## config.mk

```make
export PLATFORM = ihp-sg13g2
export DESIGN_NAME = crc_byte_serializer
export DESIGN_NICKNAME = d
export VERILOG_FILES = /design/src/rtl/crc_byte_serializer.sv
export SDC_FILE = /design/constraint.sdc
export NUM_CORES = 1
export LEC_CHECK = 0
export BUFFER_PORTS_ARGS = -buffer_cell sg13g2_buf_4
export CORE_MARGIN = 22
export CORE_UTILIZATION = 40
export CTS_CLUSTER_DIAMETER = 150
export DETAILED_ROUTE_END_ITERATION = 8
export GPL_ROUTABILITY_DRIVEN = 0
export SYNTH_ARGS = -nofsm -noshare
export SYNTH_HDL_FRONTEND = slang
export SYNTH_SLANG_ARGS = --single-unit
```

## constraint.sdc

```tcl
create_clock -name CLK -period 2.7 [get_ports CLK]
set_input_delay 0.135 -clock CLK [delete_from_list [all_inputs] [get_ports CLK]]
set_output_delay 0.135 -clock CLK [all_outputs]
set_load 0.005 [all_outputs]
```

## src/rtl/crc_byte_serializer.sv

```systemverilog
// crc_byte_serializer: buffers parallel bytes in a small FIFO and shifts each
// one LSB-first to the serial CRC stage, then waits for the stage's complete
// CRC readout (or a timeout) before the next frame may start.
module crc_byte_serializer #(
   parameter int unsigned DATA_WIDTH = 8,
   parameter int unsigned CRC_WIDTH  = 8,
   parameter int unsigned FIFO_DEPTH = 4,
   parameter int unsigned TIMEOUT    = 16
) (
   input  logic                  CLK,
   input  logic                  RST,
   input  logic [DATA_WIDTH-1:0] IN_DATA,
   input  logic                  IN_VALID,
   output logic                  IN_READY,
   output logic                  DATA,
   output logic                  ACTIVE,
   input  logic                  CRC_VALID,
   output logic                  BUSY,
   output logic                  FRAME_DONE,
   output logic                  TIMEOUT_ERR
);

   localparam int unsigned AW = (FIFO_DEPTH > 1) ? $clog2(FIFO_DEPTH) : 1;
   localparam int unsigned CW = $clog2(FIFO_DEPTH + 1);
   localparam int unsigned BW = $clog2(DATA_WIDTH + 1);
   localparam int unsigned WW = $clog2(TIMEOUT + 1);
   localparam int unsigned RW = $clog2(CRC_WIDTH + 1);

   localparam logic [CW-1:0] CNT_FULL  = CW'(FIFO_DEPTH);
   localparam logic [BW-1:0] BIT_LAST  = BW'(DATA_WIDTH);
   localparam logic [WW-1:0] WAIT_LAST = WW'(TIMEOUT);
   localparam logic [RW-1:0] CRC_LAST  = RW'(CRC_WIDTH);

   typedef enum logic [2:0] {
      IDLE,
      SHIFT,
      WAIT_CRC,
      DRAIN,
      GAP
   } state_t;

   state_t state, state_next;

   // FIFO storage and bookkeeping
   logic [DATA_WIDTH-1:0] mem [FIFO_DEPTH];
   logic [AW-1:0]         wr_ptr, rd_ptr;
   logic [CW-1:0]         count, count_next;
   logic                  push, pop, in_ready_next;
   logic [DATA_WIDTH-1:0] head;

   // Frame datapath
   logic [DATA_WIDTH-1:0] shreg, shreg_next;
   logic [BW-1:0]         bit_cnt, bit_cnt_next;
   logic [WW-1:0]         wait_cnt, wait_cnt_next;
   logic [RW-1:0]         crc_cnt, crc_cnt_next;
   logic                  data_next, active_next, done_next, terr_next;

   // FIFO handshake, occupancy update and registered-ready prediction
   always_comb begin
      head  = mem[rd_ptr];
      push  = IN_VALID & IN_READY;
      pop   = (state == IDLE) && (count != '0);
      count_next = count;
      if (push && !pop) begin
         count_next = count + 1'b1;
      end else if (!push && pop) begin
         count_next = count - 1'b1;
      end
      // Ready stays high when full if the coming edge is certain to pop, so a
      // push and pop on the same edge keeps a full FIFO full without loss.
      in_ready_next = (count_next != CNT_FULL) ||
                      ((state_next == IDLE) && (count_next != '0));
   end

   // FIFO pointers, occupancy count and registered ready
   always_ff @(posedge CLK or negedge RST) begin
      if (!RST) begin
         wr_ptr   <= '0;
         rd_ptr   <= '0;
         count    <= '0;
         IN_READY <= 1'b0;
      end else begin
         if (push) wr_ptr <= wr_ptr + 1'b1;
         if (pop)  rd_ptr <= rd_ptr + 1'b1;
         count    <= count_next;
         IN_READY <= in_ready_next;
      end
   end

   // FIFO storage write (no reset needed on data)
   always_ff @(posedge CLK) begin
      if (push) mem[wr_ptr] <= IN_DATA;
   end

   // Next-state and next-output decode for the frame FSM
   always_comb begin
      state_next    = state;
      shreg_next    = shreg;
      bit_cnt_next  = bit_cnt;
      wait_cnt_next = wait_cnt;
      crc_cnt_next  = crc_cnt;
      data_next     = 1'b0;
      active_next   = 1'b0;
      done_next     = 1'b0;
      terr_next     = 1'b0;
      unique case (state)
         IDLE: begin
            if (count != '0) begin
               shreg_next   = head >> 1;
               data_next    = head[0];
               active_next  = 1'b1;
               bit_cnt_next = BW'(1);
               state_next   = SHIFT;
            end
         end
         SHIFT: begin
            if (bit_cnt == BIT_LAST) begin
               wait_cnt_next = '0;
               state_next    = WAIT_CRC;
            end else begin
               data_next    = shreg[0];
               active_next  = 1'b1;
               shreg_next   = shreg >> 1;
               bit_cnt_next = bit_cnt + 1'b1;
            end
         end
         WAIT_CRC: begin
            if (CRC_VALID) begin
               if (CRC_LAST == RW'(1)) begin
                  done_next  = 1'b1;
                  state_next = GAP;
               end else begin
                  crc_cnt_next = RW'(1);
                  state_next   = DRAIN;
               end
            end else if (wait_cnt + 1'b1 == WAIT_LAST) begin
               terr_next  = 1'b1;
               state_next = GAP;
            end else begin
               wait_cnt_next = wait_cnt + 1'b1;
            end
         end
         DRAIN: begin
            if (!CRC_VALID) begin
               terr_next  = 1'b1;
               state_next = GAP;
            end else if (crc_cnt + 1'b1 == CRC_LAST) begin
               done_next  = 1'b1;
               state_next = GAP;
            end else begin
               crc_cnt_next = crc_cnt + 1'b1;
            end
         end
         GAP: begin
            state_next = IDLE;
         end
         default: begin
            state_next = IDLE;
         end
      endcase
   end

   // FSM state register
   always_ff @(posedge CLK or negedge RST) begin
      if (!RST) begin
         state <= IDLE;
      end else begin
         state <= state_next;
      end
   end

   // Registered datapath counters and outputs
   always_ff @(posedge CLK or negedge RST) begin
      if (!RST) begin
         shreg       <= '0;
         bit_cnt     <= '0;
         wait_cnt    <= '0;
         crc_cnt     <= '0;
         DATA        <= 1'b0;
         ACTIVE      <= 1'b0;
         BUSY        <= 1'b0;
         FRAME_DONE  <= 1'b0;
         TIMEOUT_ERR <= 1'b0;
      end else begin
         shreg       <= shreg_next;
         bit_cnt     <= bit_cnt_next;
         wait_cnt    <= wait_cnt_next;
         crc_cnt     <= crc_cnt_next;
         DATA        <= data_next;
         ACTIVE      <= active_next;
         BUSY        <= (state_next != IDLE);
         FRAME_DONE  <= done_next;
         TIMEOUT_ERR <= terr_next;
      end
   end

endmodule

```

==> impl_metrics.py, run 1 <==
metrics = {
    "floorplan": {
        "dieArea_um2": 27000,
        "ios": 18,
        "tapCellCount": 0,
        "die_w_um": 164.3,
        "coreArea_um2": 14060,
        "num_rows": 31,
        "die_h_um": 164.3,
        "initial_utilization": 0.4117,
    },
    "setup_path": {
        "worstSetupPathType": "flip-flop to flip-flop",
        "rr_endpoint": "shreg[5]",
        "worstPathRequired_ns": 2.91,
        "arrival_ns": 1.52,
        "startpoint_type": "flip-flop",
        "reg2reg_slack_ns": 1.39,
        "rr_worst_depth": 6,
        "timing.rr.start": "state[1]",
        "worstPathMaxFanout": 8,
        "worstSetupEndpointType": "flip-flop",
    },
    "yosys": {
        "yosys_warnings": 1,
        "netlist_instances": 255,
        "ys_seq_elements": 68,
        "synth.cell_area_um2": 5790,
        "yosysSeqAreaShare": 0.5754,
        "synth_cell_types": 36,
        "syn_avg_cell_area_um2": 22.70,
    },
    "global_route": {
        "track_usage": 0.04667,
        "grt_pass1_wl_um": 13950,
        "grt_overflow": 0,
        "grt_max_degree": 17,
        "antenna_found_initial": 0,
        "grt_pass1_vias": 2233,
    },
    "sta": {
        "timing.hold.ws_ns": 0.06717,
        "drv_fanout": 1,
        "finalHoldViolations": 0,
        "skew_ns": 0.004461,
        "setup-tns-final_ns": 0,
        "fmax_mhz": 764.5,
        "setup_viol": 0,
        "worst_slew_pin_slew_ns": 0.4278,
        "fin_crit_sh": 0.4845,
        "grt_setup_unrepaired": "false",
        "relSlewSlack": 0.8294,
        "report.final.slew_viol_count": 0,
        "fin_crit_ns": 1.308,
    },
    "pwr": {
        "total_power_mw": 4.156,
        "ir_drop_uv": 5059,
        "p_leak_nw": 493.6,
        "powerDensity_nw_per_um2": 604.4,
    },
    "clock_tree": {
        "cts_buffers": 17,
        "clock_path_buffers": 2,
        "cts_setup_buffers": 0,
        "clkTransAtPathRegs_ns": 0.03,
        "cts_tree": "done",
        "cts-root-buf": "buf_4",
        "clock_sinks": 68,
        "insertion_delay_ns": 0.33,
        "cts_htree_levels": 4,
    },
    "drt": {
        "ant_nets": 0,
        "drt_wl_total_um": 8501,
        "drt_iter0_markers": 91,
        "drt_pass1_iterations": 4,
        "viasPerCell": 5.908,
        "num_vias": 2044,
        "drc": 0,
        "wire_per_inst_um": 24.57,
    },
    "finish": {
        "nNetsFinal": 348,
        "antenna_cells": 0,
        "layoutNonFillerInstCount": 346,
        "fill_cells": 791,
        "syn2layout_area_growth_pct": 18.77,
        "final_cell_area_um2": 6877,
        "layout-drive-gt1-share": 0.1503,
    },
    "worst_hold_path": {
        "hold_class": "input port to flip-flop",
        "hold_path_depth": 3,
        "holdCritStartpoint": "IN_VALID",
        "holdPathEnd": "wr_ptr[1]",
    },
    "run_status": {
        "violations": "fanout limit",
        "status": "complete, but fails checks",
    },
    "place": {
        "numPortBuffers": 17,
        "dp_hpwl_um": 6153,
        "dp_cells": 307,
        "placed_cell_area_um2": 6256,
    },
    "job": {
        "drv_cap": 0,
    },
}
[cell families after synthesis]
family	count (synthesis)	share of synthesized area
compound gates	31	0.05514
xor+xnor	9	0.02256
buf+inv	23	0.02977
flops	68	0.5754
mux	56	0.2050
other cells	1	0.001254
simple gates	67	0.1109
[Yosys cell counts, drive strengths merged]
master	n	share of area
or4	1	0.0025
o21ai	12	0.019
nand2	13	0.018
a21oi	7	0.011
mux4	8	0.053
nor3	9	0.018
inv	17	0.016
or3	1	0.0025
and4	1	0.0025
nor2b	5	0.0085
nand3	2	0.0031
nor2	14	0.019
or2	4	0.0066
and3	1	0.0022
tiehi	1	0.0013
xnor2	9	0.023
nor4	3	0.0056
buf	6	0.013
nand3b	1	0.0022
nand2b	5	0.0088
nand4	4	0.0075
a21o	9	0.020
and2	3	0.0047
a22oi	3	0.0056
mux2	48	0.15
dfrbpq	68	0.58
[state kept, by name, indices dropped and copies added (netlist names)]
name,cells
DATA,1
shreg,7
TIMEOUT_ERR,1
wr_ptr,2
state,3
wait_cnt,5
IN_READY,1
mem,32
BUSY,1
rd_ptr,2
FRAME_DONE,1
count,3
crc_cnt,4
ACTIVE,1
bit_cnt,4
[layer usage]
layer   track usage  vias up  routed length, um
Metal5            0        -                  0
Metal2       0.1146      905               4558
Metal3      0.07581       35               3761
Metal1            -     1104                  -
Metal4    0.0008593        0                181
[timing repair]
action                    4_1_cts  5_1_grt
hold buffers                    9        1
hold endpoints to repair       21        3
resized for setup               0        0
[how the worst max path moves through the flow]
stage / start / end / slack, ns / cells past startpoint
after CTS: state[1] / shreg[0] / 1.38 / 6
after global placement: state[1] / shreg[3] / 1.40 / 6
after floorplan: state[0] / shreg[5] / 1.66 / 5
after detailed placement: state[1] / shreg[2] / 1.39 / 6
after global routing: state[1] / shreg[5] / 1.29 / 6
final: state[1] / shreg[5] / 1.39 / 6
[cell usage in the layout, fill, tap and decap left out, types with 2 or more instances in the layout]
master,synthesis,layout
or2_1,3,3
o21ai_1,12,12
nand2_2,2,2
and2_1,3,3
dfrbpq_1,68,68
mux2_1,42,42
nor3_1,6,6
nand2b_1,4,4
nor2_2,2,2
a21o_1,9,9
nand3_1,2,2
buf_8,2,16
mux2_2,6,6
tiehi,1,32
nor2b_1,4,4
dlygate4sd3_1,0,10
inv_1,16,28
buf_1,3,10
mux4_1,8,8
nor2_1,12,12
xnor2_1,9,9
nand2_1,11,11
a21oi_1,7,7
nor3_2,3,3
buf_4,0,18
nor4_1,3,3
nand4_1,4,4
a22oi_1,3,3
[worst max-delay path: stages, from the launching register on]
cell	delay, ns
dfrbpq_1	0.19
buf_1	0.16
nor3_2	0.17
nand2b_2	0.13
o21ai_1	0.09
buf_1	0.24
mux2_1	0.21
[metrics by stage]
| stage | setup slack [ns] | utilization |
|---|---|---|
| detailed placement | 1.389 | 0.4449 |
| finish | 1.392 | 0.4890 |
| CTS | 1.384 | 0.4879 |
| floorplan | 1.660 | - |
| global placement | 1.401 | 0.4449 |
| global route | 1.289 | 0.4890 |
[final cells by class]
class                   instances  area [um^2]  share of cell area
clock buffers                  17        391.9             0.05699
clock inverters                12        65.32            0.009499
flip-flops and latches         68         3331              0.4844
multi-input cells             163         2279              0.3314
repair buffers                 37        482.6             0.07018
tie cells                      32        232.2             0.03377
inverters                      17        94.35             0.01372
[where the power goes]
part	total (mW)	internal, mW	switching [mW]
sequential	2.24	2.03	0.209
clock	0.751	0.459	0.291
combinational	1.16	0.716	0.448
total	4.16	3.21	0.948
No activity file was read; power rests on OpenSTA's default activity.
==> run 2: changes to the inputs <==
- ABC_AREA: not set -> 1
- clock period: 2.7 -> 1.1 ns (I/O delays scaled with it)
==> impl_metrics.py, run 2 <==
metrics = {
    "yosys": {
        "syn_avg_cell_area_um2": 15.92,
        "synth_top_area_share": 0.5829,
        "synthFlopType": "dfrbpq_1",
        "synth_top_area_cell": "dfrbpq_1",
        "synth_cell_types": 22,
        "yosys_warnings": 1,
        "synth.most_common_cell": "dfrbpq_1",
        "ys_seq_elements": 68,
        "yosysSeqAreaShare": 0.5829,
        "netlist_instances": 359,
        "synth.cell_area_um2": 5715,
        "synth.area.top_cells": "dfrbpq_1 58%, a21oi_1 8.6%, nand2_1 7.9%",
        "netlist_top_cells_count": "68 x dfrbpq_1, 62 x nand2_1, 54 x a21oi_1",
    },
    "finish": {
        "layoutNonFillerInstCount": 489,
        "final_cell_area_um2": 7292,
        "layout-drive-gt1-share": 0.1656,
        "antenna_cells": 0,
        "final_cell_mix": "64 x dfrbpq_1, 56 x nand2_1, 54 x inv_1",
        "max_flop_register": "mem",
        "syn2layout_area_growth_pct": 27.59,
        "final_common_cell": "dfrbpq_1",
        "largest_reg_flops": 32,
        "top_regs": "mem: 32 flops, shreg: 7 flops, wait_cnt: 5 flops",
        "nNetsFinal": 491,
    },
    "setup_path": {
        "worstPathMaxFanout": 8,
        "rr_worst_depth": 8,
        "startpoint_type": "flip-flop",
        "arrival_ns": 1.29,
        "rr_endpoint": "wait_cnt[2]",
        "max_stage_delay_ns": 0.22,
        "reg2reg_slack_ns": 0.02,
        "path_buf_inv": 3,
        "worstSetupPathType": "flip-flop to flip-flop",
        "critical_path.top_delay_family": "simple AND/OR/NAND/NOR gates",
        "crit_path_cell_trace": "inv_2 -> nor3_2 -> inv_1 -> nand2_1 -> nand3_1 -> inv_2 -> nand3b_1 -> o21ai_1",
        "worstPathRequired_ns": 1.31,
        "slowest_stage": "dfrbpq_2",
        "path_common_cell": "inv_2",
        "timing.rr.start": "state[1]",
        "worstSetupEndpointType": "flip-flop",
    },
    "global_route": {
        "grt_overflow": 0,
        "grt_pass1_vias": 2666,
        "grt_pass1_wl_um": 15360,
        "track_usage": 0.05152,
        "grt_max_degree": 17,
        "antenna_found_initial": 0,
    },
    "drt": {
        "wire_per_inst_um": 19.29,
        "drt_wl_total_um": 9434,
        "drt_iter0_markers": 136,
        "ant_nets": 0,
        "num_vias": 2628,
        "viasPerCell": 5.374,
        "drt_pass1_iterations": 4,
        "drc": 0,
    },
    "place": {
        "dp_cells": 432,
        "numPortBuffers": 17,
        "placed_cell_area_um2": 6441,
        "pre_cts_ws_ns": -0.01433,
        "dp_hpwl_um": 6677,
    },
    "floorplan": {
        "ios": 18,
        "num_rows": 31,
        "die_h_um": 163.5,
        "initial_utilization": 0.4097,
        "dieArea_um2": 26740,
        "coreArea_um2": 13950,
        "die_w_um": 163.5,
        "tapCellCount": 0,
    },
    "run_status": {
        "violations": "fanout limit",
        "status": "complete, but fails checks",
    },
    "clock_tree": {
        "cts_htree_levels": 4,
        "clock_path_buffers": 2,
        "clkTransAtPathRegs_ns": 0.03,
        "insertion_delay_ns": 0.34,
        "cts_tree": "done",
        "cts-root-buf": "buf_4",
        "clock_sinks": 68,
        "cts_buffers": 17,
    },
    "sta": {
        "fin_crit_sh": 0.9832,
        "setup_viol": 0,
        "grt_setup_unrepaired": "true",
        "report.final.slew_viol_count": 0,
        "postLayoutSetupSlackWorst_ns": 0.01843,
        "fmax_mhz": 924.6,
        "finalHoldViolations": 0,
        "skew_ns": 0.005421,
        "relSlewSlack": 0.8615,
        "fin_crit_ns": 1.082,
        "worst_slew_pin_slew_ns": 0.3472,
        "setup-tns-final_ns": 0,
        "drv_fanout": 1,
    },
    "worst_hold_path": {
        "holdCritStartpoint": "IN_VALID",
        "hold_path_depth": 5,
        "hold_class": "input port to flip-flop",
        "holdPathEnd": "mem[1][3]",
    },
    "pwr": {
        "ir_drop_uv": 13770,
        "total_power_mw": 9.852,
        "powerDensity_nw_per_um2": 1351,
        "p_leak_nw": 457.6,
    },
    "job": {
        "drv_cap": 0,
    },
}
## run 2: cell types whose count changed after synthesis, moves of 15 or more
cell / previous run / this run
mux2_1: 42 / 0
o21ai_1: 12 / 30
nor2_1: 12 / 37
inv_1: 16 / 44
a21oi_1: 7 / 54
nand3_1: 2 / 17
nand2_1: 11 / 62
## run 2: cell families after synthesis
logic type,share of synthesized area
xor gates and xnor gates,0.01270
buffers and inverters,0.05968
other,0.001270
and+or+nand+nor,0.1984
DFF,0.5829
AOI/OAI and AO/OA,0.1451
## run 2: per-layer routing
layer	global-route usage	wire length, um	vias to the layer above
Metal2	0.1289	5267	1159
Metal1	-	-	1445
Metal5	0	0	-
Metal4	0	95	0
Metal3	0.08261	4072	24
## run 2: layout make-up
| cell class | instances | area [um^2] |
|---|---|---|
| tie | 32 | 232.2 |
| clock inverter | 12 | 65.32 |
| inverter | 47 | 268.5 |
| timing repair buffer | 80 | 892.7 |
| multi-input combinational | 233 | 2103 |
| sequential | 68 | 3339 |
| clock buffer | 17 | 391.9 |
| fill | 797 | 6657 |
## run 2: how the worst max path moves through the flow
stage / startpoint / endpoint / cells after the start
final: state[1] / wait_cnt[2] / 8
after global routing: count[1] / IN_READY / 11
after CTS: count[0] / IN_READY / 9
after detailed placement: count[0] / IN_READY / 10
after global placement: count[0] / IN_READY / 10
after floorplan: state[0] / wait_cnt[2] / 8
## run 2: power breakdown
group	switching (mW)	internal, mW
sequential	0.393	4.89
combinational	1.54	1.19
clock	0.712	1.13
## run 2: what timing repair did
action / in CTS / in global routing
hold buffers: 10 / 0
endpoints found under the setup margin: 1 / 23
resized for setup: 0 / 23
hold endpoints to repair: 36 / 0
pin swaps: 0 / 13
setup buffers: 1 / 17
## run 2: through the flow
step / hold WS (ns) / util
global placement: 0.1929 / 0.4612
floorplan: 0.1077 / -
CTS: 0.02191 / 0.5068
detailed placement: 0.1917 / 0.4618
global route: 0.02777 / 0.5228
finish: 0.02928 / 0.5228
## run 2: tightest hold or removal path, stage by stage
cell,delay [ns]
buf_4,0.06
nand2_2,0.06
nor3_2,0.06
nor2_1,0.06
a21oi_1,0.04
